**src/rtl/mem_arbiter.sv**
```systemverilog
`default_nettype none
// ============================================================================
// Module      : mem_arbiter
// Description : Single-outstanding round-robin arbiter sharing one memory port
//               between icache line fills and dcache fills/write-backs.
// Revision    : 1.0 - initial release
// ============================================================================
module mem_arbiter #(
    parameter int ADDRESS_WIDTH    = 32,
    parameter int CACHE_LINE_WIDTH = 128
) (
    input  logic                        clk,
    input  logic                        reset,

    input  logic                        ic_req_valid,
    input  logic [ADDRESS_WIDTH-1:0]    ic_req_addr,
    output logic                        ic_req_ready,
    output logic                        ic_resp_valid,
    output logic [CACHE_LINE_WIDTH-1:0] ic_resp_data,

    input  logic                        dc_req_valid,
    input  logic                        dc_req_write,
    input  logic [ADDRESS_WIDTH-1:0]    dc_req_addr,
    input  logic [CACHE_LINE_WIDTH-1:0] dc_req_data,
    output logic                        dc_req_ready,
    output logic                        dc_resp_valid,
    output logic [CACHE_LINE_WIDTH-1:0] dc_resp_data,

    output logic                        mem_req_valid,
    output logic                        mem_req_write,
    output logic [ADDRESS_WIDTH-1:0]    mem_req_addr,
    output logic [CACHE_LINE_WIDTH-1:0] mem_req_data,
    input  logic                        mem_resp_valid,
    input  logic [CACHE_LINE_WIDTH-1:0] mem_resp_data
);

    localparam logic [1:0] c_st_idle  = 2'd0;
    localparam logic [1:0] c_st_issue = 2'd1;
    localparam logic [1:0] c_st_wait  = 2'd2;
    localparam logic [1:0] c_st_resp  = 2'd3;

    localparam logic c_own_ic = 1'b0;
    localparam logic c_own_dc = 1'b1;

    logic [1:0] r_state;
    logic [1:0] w_next_state;
    logic       r_owner;
    logic       r_last_grant;

    logic w_idle;
    logic w_grant_ic;
    logic w_grant_dc;
    logic w_accept;
    logic w_resp_capture;

    // On conflict the requester that did not win last time goes first.
    assign w_idle       = (r_state == c_st_idle) && !reset;
    assign w_grant_dc   = dc_req_valid && (!ic_req_valid || (r_last_grant == c_own_ic));
    assign w_grant_ic   = ic_req_valid && !w_grant_dc;
    assign ic_req_ready = w_idle && w_grant_ic;
    assign dc_req_ready = w_idle && w_grant_dc;
    assign w_accept     = ic_req_ready || dc_req_ready;

    assign w_resp_capture = (r_state == c_st_wait) && mem_resp_valid;

    always_comb begin
        w_next_state = r_state;
        case (r_state)
            c_st_idle:  if (w_accept)       w_next_state = c_st_issue;
            c_st_issue:                     w_next_state = c_st_wait;
            c_st_wait:  if (mem_resp_valid) w_next_state = c_st_resp;
            c_st_resp:                      w_next_state = c_st_idle;
            default:                        w_next_state = c_st_idle;
        endcase
    end

    always_ff @(posedge clk) begin
        if (reset) begin
            r_state <= c_st_idle;
        end else begin
            r_state <= w_next_state;
        end
    end

    always_ff @(posedge clk) begin
        if (reset) begin
            r_owner       <= c_own_ic;
            r_last_grant  <= c_own_ic;
            mem_req_valid <= 1'b0;
            mem_req_write <= 1'b0;
            mem_req_addr  <= '0;
            mem_req_data  <= '0;
            ic_resp_valid <= 1'b0;
            ic_resp_data  <= '0;
            dc_resp_valid <= 1'b0;
            dc_resp_data  <= '0;
        end else begin
            mem_req_valid <= 1'b0;
            ic_resp_valid <= 1'b0;
            dc_resp_valid <= 1'b0;

            // Icache requests are always reads, so write/data are forced low.
            if (w_accept) begin
                r_owner       <= dc_req_ready ? c_own_dc : c_own_ic;
                r_last_grant  <= dc_req_ready ? c_own_dc : c_own_ic;
                mem_req_valid <= 1'b1;
                mem_req_write <= dc_req_ready && dc_req_write;
                mem_req_addr  <= dc_req_ready ? dc_req_addr : ic_req_addr;
                mem_req_data  <= dc_req_ready ? dc_req_data : '0;
            end

            // Registering the response here makes resp_valid land in the RESP cycle.
            if (w_resp_capture) begin
                if (r_owner == c_own_dc) begin
                    dc_resp_valid <= 1'b1;
                    dc_resp_data  <= mem_req_write ? '0 : mem_resp_data;
                end else begin
                    ic_resp_valid <= 1'b1;
                    ic_resp_data  <= mem_req_write ? '0 : mem_resp_data;
                end
            end
        end
    end

endmodule
`default_nettype wire

```
**config.mk**
```make
export PLATFORM = asap7
export DESIGN_NAME = mem_arbiter
export DESIGN_NICKNAME = d
export VERILOG_FILES = /design/src/rtl/mem_arbiter.sv
export SDC_FILE = /design/constraint.sdc
export NUM_CORES = 1
export LEC_CHECK = 0
export ABC_AREA = 1
export BUFFER_PORTS_ARGS = -buffer_cell BUFx2_ASAP7_75t_R
export CORE_ASPECT_RATIO = 2
export CORE_MARGIN = 1
export CORE_UTILIZATION = 52
export CORNER = BC
export CTS_CLUSTER_DIAMETER = 20
export DETAILED_ROUTE_END_ITERATION = 12
export PLACE_DENSITY_LB_ADDON = 0.08
export SLEW_MARGIN = 25
export SYNTH_ARGS = -nofsm -noshare
export SYNTH_HDL_FRONTEND = slang
export SYNTH_SLANG_ARGS = --single-unit
```
**constraint.sdc**
```tcl
# times in ps, capacitances in fF
create_clock -name clk -period 295 [get_ports clk]
set_clock_uncertainty 10 [all_clocks]
set_input_delay 59 -clock clk [delete_from_list [all_inputs] [get_ports clk]]
set_output_delay 59 -clock clk [all_outputs]
set_load 3 [all_outputs]
```
Word-level counts from Yosys, hierarchy flattened

Cells that the tools add are included.

Register bits after elaboration: 423
Memories kept: 0
Bits in latches: 0
Bits in writable memories: 0
Input port bits: 326
Output and inout bits: 422
Bits in read-only memories: 0

Add/subtract/negate cells: 0
Multipliers: 0
Equal/unequal tests: 5
Multiplexer cells: 10
Reductions and logical operators: 17
Div/mod/pow operators: 0
Shift-type cells: 0
Bitwise gates (word level): 2
Magnitude comparators: 0

Operators by type and width:

| operator                                            | number |
|---|---|
| 2-to-1 mux 128 bit                                  | 2 |
| 2-to-1 mux 32 bit                                   | 1 |
| case mux 2 bit (4 select lines)                     | 1 |
| logical AND 1 bit                                   | 7 |
| AND reduction 2 bit                                 | 3 |
| equality test 2 bit, second input constant          | 2 |
| 2-to-1 mux 1 bit                                    | 4 |
| 2-to-1 mux 2 bit                                    | 2 |
| != test 2 bit, second input constant                | 2 |
| zero test 1 bit                                     | 3 |
| equality test 2 x 1 -> 1 bit, second input constant | 1 |
| zero test 2 bit                                     | 1 |
| logical OR 1 bit                                    | 2 |
| NOT 1 bit                                           | 2 |
| OR reduction 2 bit                                  | 1 |

Longest topological paths before layout

Gate-level depths: netlist of run 1.

Word-level depth: 9
Mapped depth: 9
Gate-level depth less buffers: 6

Least setup slack after synthesis of run 1

No wires, ideal clock.

Path type: input to register
From: input reset
To: register mem_req_data[100]
Setup time: 15.1 ps
Stages: 9
Path slack: 68.6 ps
Arrival: 201.4 ps
Path through: BUFx3 > INVx5 > NAND3x2 > AOI21x1 > BUFx3 > BUFx6f > BUFx3 > NOR2x1 > OA21x2

Word-level cells in the longest chain between the ends: 4

RTL lines:

| item                                                   | line    | text |
|---|---|---|
| start: declaration                                     | 13      | `input logic reset,` |
| zero test 1 bit                                        | 57      | `assign w_idle = (r_state == c_st_idle) && !reset;` |
| logical AND 1 bit                                      | 57      |  |
| logical AND 1 bit, on equally long branches            | 61, 60  |  |
| 2-to-1 mux 128 bit or logical OR 1 bit (tied branches) | 109, 62 |  |
| end signal: assignment                                 | 109     | `mem_req_data <= dc_req_ready ? dc_req_data : '0;` |
| end: declaration                                       | 32      | `output logic [CACHE_LINE_WIDTH-1:0] mem_req_data,` |

Several ways; a longest one is shown, not always the timed one.
A chain may end at the register's enable or synchronous reset.

Final worst setup path of run 1

From: register r_state[1]
To: output ic_req_ready

Word-level cells in the longest chain between the ends: 3

RTL lines:

| item                     | line | text |
|---|---|---|
| start: declaration       | 45   | `logic [1:0] r_state;` |
| start signal: assignment | 79   | `r_state <= c_st_idle;` |
| start signal: assignment | 81   | `r_state <= w_next_state;` |
| zero test 2 bit          | 57   |  |
| logical AND 1 bit        | 57   |  |
| logical AND 1 bit        | 60   | `assign ic_req_ready = w_idle && w_grant_ic;` |
| end: declaration         | 17   | `output logic ic_req_ready,` |

No other way between the ends.

==> impl_metrics.json, run 1 <==
{
  "status": "complete, no violations",
  "cp-startpoint": "r_state[1]$_SDFFE_PP0P_",
  "cts_resized": 0,
  "portBuffers": 747,
  "postCtsSetupRepairBufs": 0,
  "ant_nets": 0,
  "hold_path.class": "in -> reg",
  "clockRootBuffer": "BUFx8",
  "crit_path_start_kind": "flop",
  "cpLargestDelayFamily": "simple AND/OR/NAND/NOR gates",
  "wl_per_cell_um": 2.23,
  "drc": 0,
  "cts_tree": "built",
  "rr_worst_depth": 7,
  "synth_fp_nets": 2626,
  "fp-row-count": 122,
  "clockBufferDepth": 3,
  "yosysSeqAreaShare_pct": 43.4,
  "period_needed_ps": 274,
  "diodes": 0,
  "critPathKind": "reg -> out",
  "viasPerCell": 6.67,
  "ys_types": 18,
  "die_x_um": 18.5,
  "die_h_um": 35.1,
  "placement.cell_area_sq_um": 339,
  "slowest_stage": "DFFHQNx1",
  "critPathArrivalTime_ps": 205,
  "fin_util_pct": 66.7,
  "setup_viol": 0,
  "crit_fanout": 4,
  "insertion_delay_ps": 72,
  "drt_pass1_iterations": 5,
  "synth_cells": 2300,
  "grt_overflow_total": 0,
  "hold_violations": 0,
  "irDropWorstVdd_v": 0.0124,
  "cp.depth": 4,
  "cts_sinks": 423,
  "drt_wl_total_um": 7570,
  "clkTransAtPathRegs_ps": 17,
  "clock.fmax_ghz": 3.65,
  "crit_buf_inv": 1,
  "final_cell_mix": "BUFx2, INVx1, DFFHQNx1",
  "yosys_warnings": 1,
  "dr.first_iter.drc_count": 376,
  "numCtsBuffers": 20,
  "grt_pass1_wl_um": 11200,
  "grt_max_degree": 94,
  "crit_path_cell_trace": "NAND2x1 > NOR2x2 > AND3x1 > BUFx2",
  "slew_violations": 0,
  "r2r_start": "r_state[0]$_SDFFE_PP0P_",
  "grt_pass1_vias": 20300,
  "regToRegEndpoint": "ic_resp_data[20]$_SDFFE_PP0P_",
  "tns_ps": 0,
  "design.core.area_sq_um": 543,
  "hold_buffers": 163,
  "r2r_slack_ps": 51,
  "dpl_worst_slack_ps": 44.8,
  "required_ps": 226,
  "end_kind": "output pin",
  "dpl.hpwl_um": 5590,
  "final_common_cell": "BUFx2",
  "cp-endpoint": "ic_req_ready",
  "rsz0062_at_grt": "false",
  "drive_above_1_share_pct": 42.2,
  "setup_ws_ps": 21.0,
  "slowest_delay_ps": 54,
  "grtUsageTotal_pct": 13.4,
  "finalCritPeriodShare_pct": 92.9,
  "die_area_sq_um": 649,
  "avgSynthCellArea_sq_um": 0.124,
  "finalWeightedCongestion": 0.585,
  "cts_max_level": 1,
  "vias": 22600,
  "powerDensity_nw_per_um2": 14400,
  "max-slew-margin-rel_pct": 9.80,
  "synth_seq_cells": 423,
  "final_nets": 3459,
  "finalPower_w": 0.00521,
  "syn_area_sq_um": 284,
  "syn_to_final_growth_pct": 27.3,
  "leakage_nw": 227,
  "fin_area_sq_um": 362,
  "boundaryPins": 748,
  "worst_slew_pin_slew_ps": 289,
  "start_util_pct": 52.4,
  "drv_cap": 0
}
[flip-flops by register name (all words and copies together), names as in the netlist]
signal	flops
dc_resp_data	128
dc_resp_valid	1
ic_resp_data	128
ic_resp_valid	1
mem_req_addr	32
mem_req_data	128
mem_req_valid	1
mem_req_write	1
r_last_grant	1
r_state	2
[layer usage]
metal | GRT usage, % | wire length, um
M2 | 31.8 | 2820
M3 | 22.6 | 3050
M4 | 9.76 | 1480
M5 | 2.38 | 212
M6 | 0 | 7
M7 | 0 | 0
[per-stage QoR]
stage / cells / hold WS [ps]
after detailed placement: 3164 / 35.8
after global placement: 3164 / 35.8
final: 3389 / 2.16
after floorplan: 2300 / 41.1
after global routing: 3389 / 0.0717
after CTS: 3361 / 0.0146
[worst min path at each step]
stage | slack, ps | end | cells after the start | startpoint
floorplan | 41 | mem_req_data[127]$_SDFFE_PP0P_ | 2 | mem_req_data[127]$_SDFFE_PP0P_
global placement | 36 | ic_resp_data[71]$_SDFFE_PP0P_ | 2 | ic_resp_data[71]$_SDFFE_PP0P_
detailed placement | 36 | ic_resp_data[118]$_SDFFE_PP0P_ | 2 | ic_resp_data[118]$_SDFFE_PP0P_
CTS | 0.01 | mem_req_addr[26]$_SDFFE_PP0P_ | 5 | ic_req_addr[26]
global route | 0.07 | mem_req_data[80]$_SDFFE_PP0P_ | 3 | dc_req_data[80]
finish | 2 | mem_req_data[77]$_SDFFE_PP0P_ | 3 | dc_req_data[77]
[cell families after synthesis]
group / after synthesis / share of synthesized area (%)
compound gates: 743 / 29.0
flops: 423 / 43.4
buf+inv: 671 / 12.4
simple gates: 463 / 15.2
[worst reg2reg max path, stage by stage, from the launching register on]
cell	delay, ps
DFFHQNx1	52
INVx1	14
NOR2x1	10
NAND2x1	17
NOR2x2	31
BUFx6f	45
AOI21x1	35
OA21x2	19
[power breakdown]
group | switching (W) | internal [W]
sequential | 0.0000575 | 0.00236
combinational | 0.000729 | 0.000499
clock | 0.000762 | 0.000794
[cells in the mapped netlist (all sizes together)]
master  number  area, sq um
AND2         2        0.175
AND3       130         11.4
NAND2      163         14.3
DFFHQN     423          123
OA21       294         30.0
AOI21      323         37.7
NOR3        32         5.13
INV        491         21.6
OAI21      126         14.7
NOR2       135         11.8
BUF        180         13.7
NAND3        1        0.292
[final cells by class]
type	instances	area, sq um
multi-input combinational	1206	126
inverter	491	21.6
clock inverter	4	0.642
tap	244	7.12
fill	2943	181
timing repair buffer	991	75.1
sequential	423	123
clock buffer	30	8.16
Power figures use the tool's default switching activity.
==> run 2: changes to the inputs <==
--- a/config.mk
+++ b/config.mk
@@ -13,7 +13,7 @@
 export CORNER = BC
 export CTS_CLUSTER_DIAMETER = 20
 export DETAILED_ROUTE_END_ITERATION = 12
-export PLACE_DENSITY_LB_ADDON = 0.08
+export PLACE_DENSITY = 0.87
 export SLEW_MARGIN = 25
 export SYNTH_ARGS = -nofsm -noshare
 export SYNTH_HDL_FRONTEND = slang
==> run 2 against run 1 <==
Effect of this change: the flow now finishes with violations (setup timing); sequential power about the same; count of clock-buffer cells in the layout up 1; die area unchanged.
==> impl_metrics.json, run 2 (synthesis results as in run 1) <==
{
  "status": "finished with violations",
  "violations": "setup timing",
  "portBuffers": 747,
  "clockRootBuffer": "BUFx8",
  "grt_max_degree": 107,
  "max-slew-margin-rel_pct": 19.1,
  "die_h_um": 35.1,
  "power.share.clock_pct": 29.7,
  "seq_power_share_pct": 45.9,
  "whs_ps": 1.03,
  "fin_area_sq_um": 366,
  "p_sw_share_pct": 29.8,
  "powerDensity_nw_per_um2": 14400,
  "crit_fanout": 34,
  "drv_cap": 0,
  "r2r_slack_ps": 27,
  "hold_depth": 3,
  "end_kind": "output pin",
  "numCtsBuffers": 20,
  "rr_worst_depth": 9,
  "worst_slew_pin_slew_ps": 259,
  "setup_ws_ps": -0.871,
  "fp-row-count": 122,
  "start_util_pct": 52.4,
  "boundaryPins": 748,
  "hold_violations": 0,
  "dpl.hpwl_um": 6100,
  "slew_violations": 0,
  "viasPerCell": 6.88,
  "clkTransAtPathRegs_ps": 20,
  "dr.first_iter.drc_count": 572,
  "finalCritPeriodShare_pct": 100,
  "switchingPower_w": 0.00157,
  "clockBufferDepth": 3,
  "cts_max_level": 1,
  "comb_power_share_pct": 24.4,
  "p_int_w": 0.00370,
  "vias": 23600,
  "cts_sinks": 423,
  "drt_pass1_iterations": 4,
  "insertion_delay_ps": 70,
  "cp-endpoint": "dc_req_ready",
  "grt_pass1_wl_um": 12300,
  "final_cell_mix": "BUFx2, INVx1, DFFHQNx1",
  "critPathArrivalTime_ps": 227,
  "finalWeightedCongestion": 0.636,
  "critPathKind": "reg -> out",
  "wl_per_cell_um": 2.44,
  "drive_above_1_share_pct": 43.0,
  "regToRegEndpoint": "ic_resp_data[32]$_SDFFE_PP0P_",
  "cp-startpoint": "r_last_grant$_SDFFE_PP0P_",
  "design.core.area_sq_um": 543,
  "irDropWorstVdd_v": 0.0123,
  "required_ps": 226,
  "die_x_um": 18.5,
  "period_needed_ps": 296,
  "diodes": 0,
  "ant_nets": 0,
  "dpl_worst_slack_ps": 33.0,
  "die_area_sq_um": 649,
  "clock.fmax_ghz": 3.38,
  "r2r_start": "r_state[0]$_SDFFE_PP0P_",
  "placement.cell_area_sq_um": 341,
  "leakage_nw": 231,
  "grtUsageTotal_pct": 14.7,
  "grt_pass1_vias": 21500,
  "drc": 0,
  "final_common_cell": "BUFx2",
  "syn_to_final_growth_pct": 28.8,
  "drt_wl_total_um": 8360,
  "setup_viol": 1,
  "cts_tree": "built",
  "grt_overflow_total": 0,
  "hold_path.class": "in -> reg",
  "crit_path_start_kind": "flop",
  "final_nets": 3496,
  "reg_top3": "dc_resp_data x128, ic_resp_data x128, mem_req_data x128"
}
-- run 2: layout make-up --
| type | instances | area [sq um] |
|---|---|---|
| timing repair buffer | 1028 | 79.3 |
| clock inverter | 5 | 0.642 |
| tap | 244 | 7.12 |
| fill | 2219 | 177 |
| inverter | 491 | 21.6 |
| clock buffer | 31 | 8.33 |
| multi-input combinational | 1206 | 126 |
| sequential | 423 | 123 |
-- run 2: worst min-delay path by stage --
stage	from	endpoint
CTS	ic_req_addr[31]	mem_req_addr[31]$_SDFFE_PP0P_
global placement	dc_resp_data[89]$_SDFFE_PP0P_	dc_resp_data[89]$_SDFFE_PP0P_
global route	dc_req_data[19]	mem_req_data[19]$_SDFFE_PP0P_
finish	dc_req_data[111]	mem_req_data[111]$_SDFFE_PP0P_
detailed placement	dc_resp_data[92]$_SDFFE_PP0P_	dc_resp_data[92]$_SDFFE_PP0P_
floorplan	mem_req_data[127]$_SDFFE_PP0P_	mem_req_data[127]$_SDFFE_PP0P_
-- run 2: metal layers --
metal / GRT usage [%] / wire [um] / up-vias
M7: 0 / 0 / -
M4: 11.5 / 1890 / 214
M6: 0 / 2 / 0
M3: 27.1 / 3640 / 2213
M1: - / - / 8886
M2: 31.4 / 2600 / 12300
M5: 2.75 / 231 / 6
-- run 2: power groups by stage --
| stage | combinational [W] | clock (W) | sequential [W] |
|---|---|---|---|
| global placement | 0.00118 | 0 | 0.00250 |
| floorplan | 0.000848 | 0 | 0.00249 |
| CTS | 0.00126 | 0.00157 | 0.00243 |
| global route | 0.00133 | 0.00162 | 0.00243 |
| finish | 0.00129 | 0.00157 | 0.00242 |
| detailed placement | 0.00119 | 0 | 0.00250 |
-- run 2: what timing repair did --
action | CTS | global route
setup buffers | 3 | 1
hold buffers | 198 | 15
endpoints found under the hold margin | 206 | 15
setup endpoints to repair | 1 | 1
pin swaps | 0 | 1
resized for setup | 5 | 3
-- run 2: stage by stage --
step                TNS [ps]  std cells  util [%]  power [W]
floorplan                  0       2300         -    0.00334
global placement           0       3174      62.8    0.00368
detailed placement         0       3174      62.8    0.00369
CTS                        0       3411      67.2    0.00526
global route          -0.333       3428      67.5    0.00537
finish                -0.871       3428      67.5    0.00528
-- run 2: critical path, cell delays in order, from the launching register on --
cell and delay (ps):
DFFHQNx1 42, OAI21x1 17, BUFx8 25, NOR2x2 21, BUFx3 20
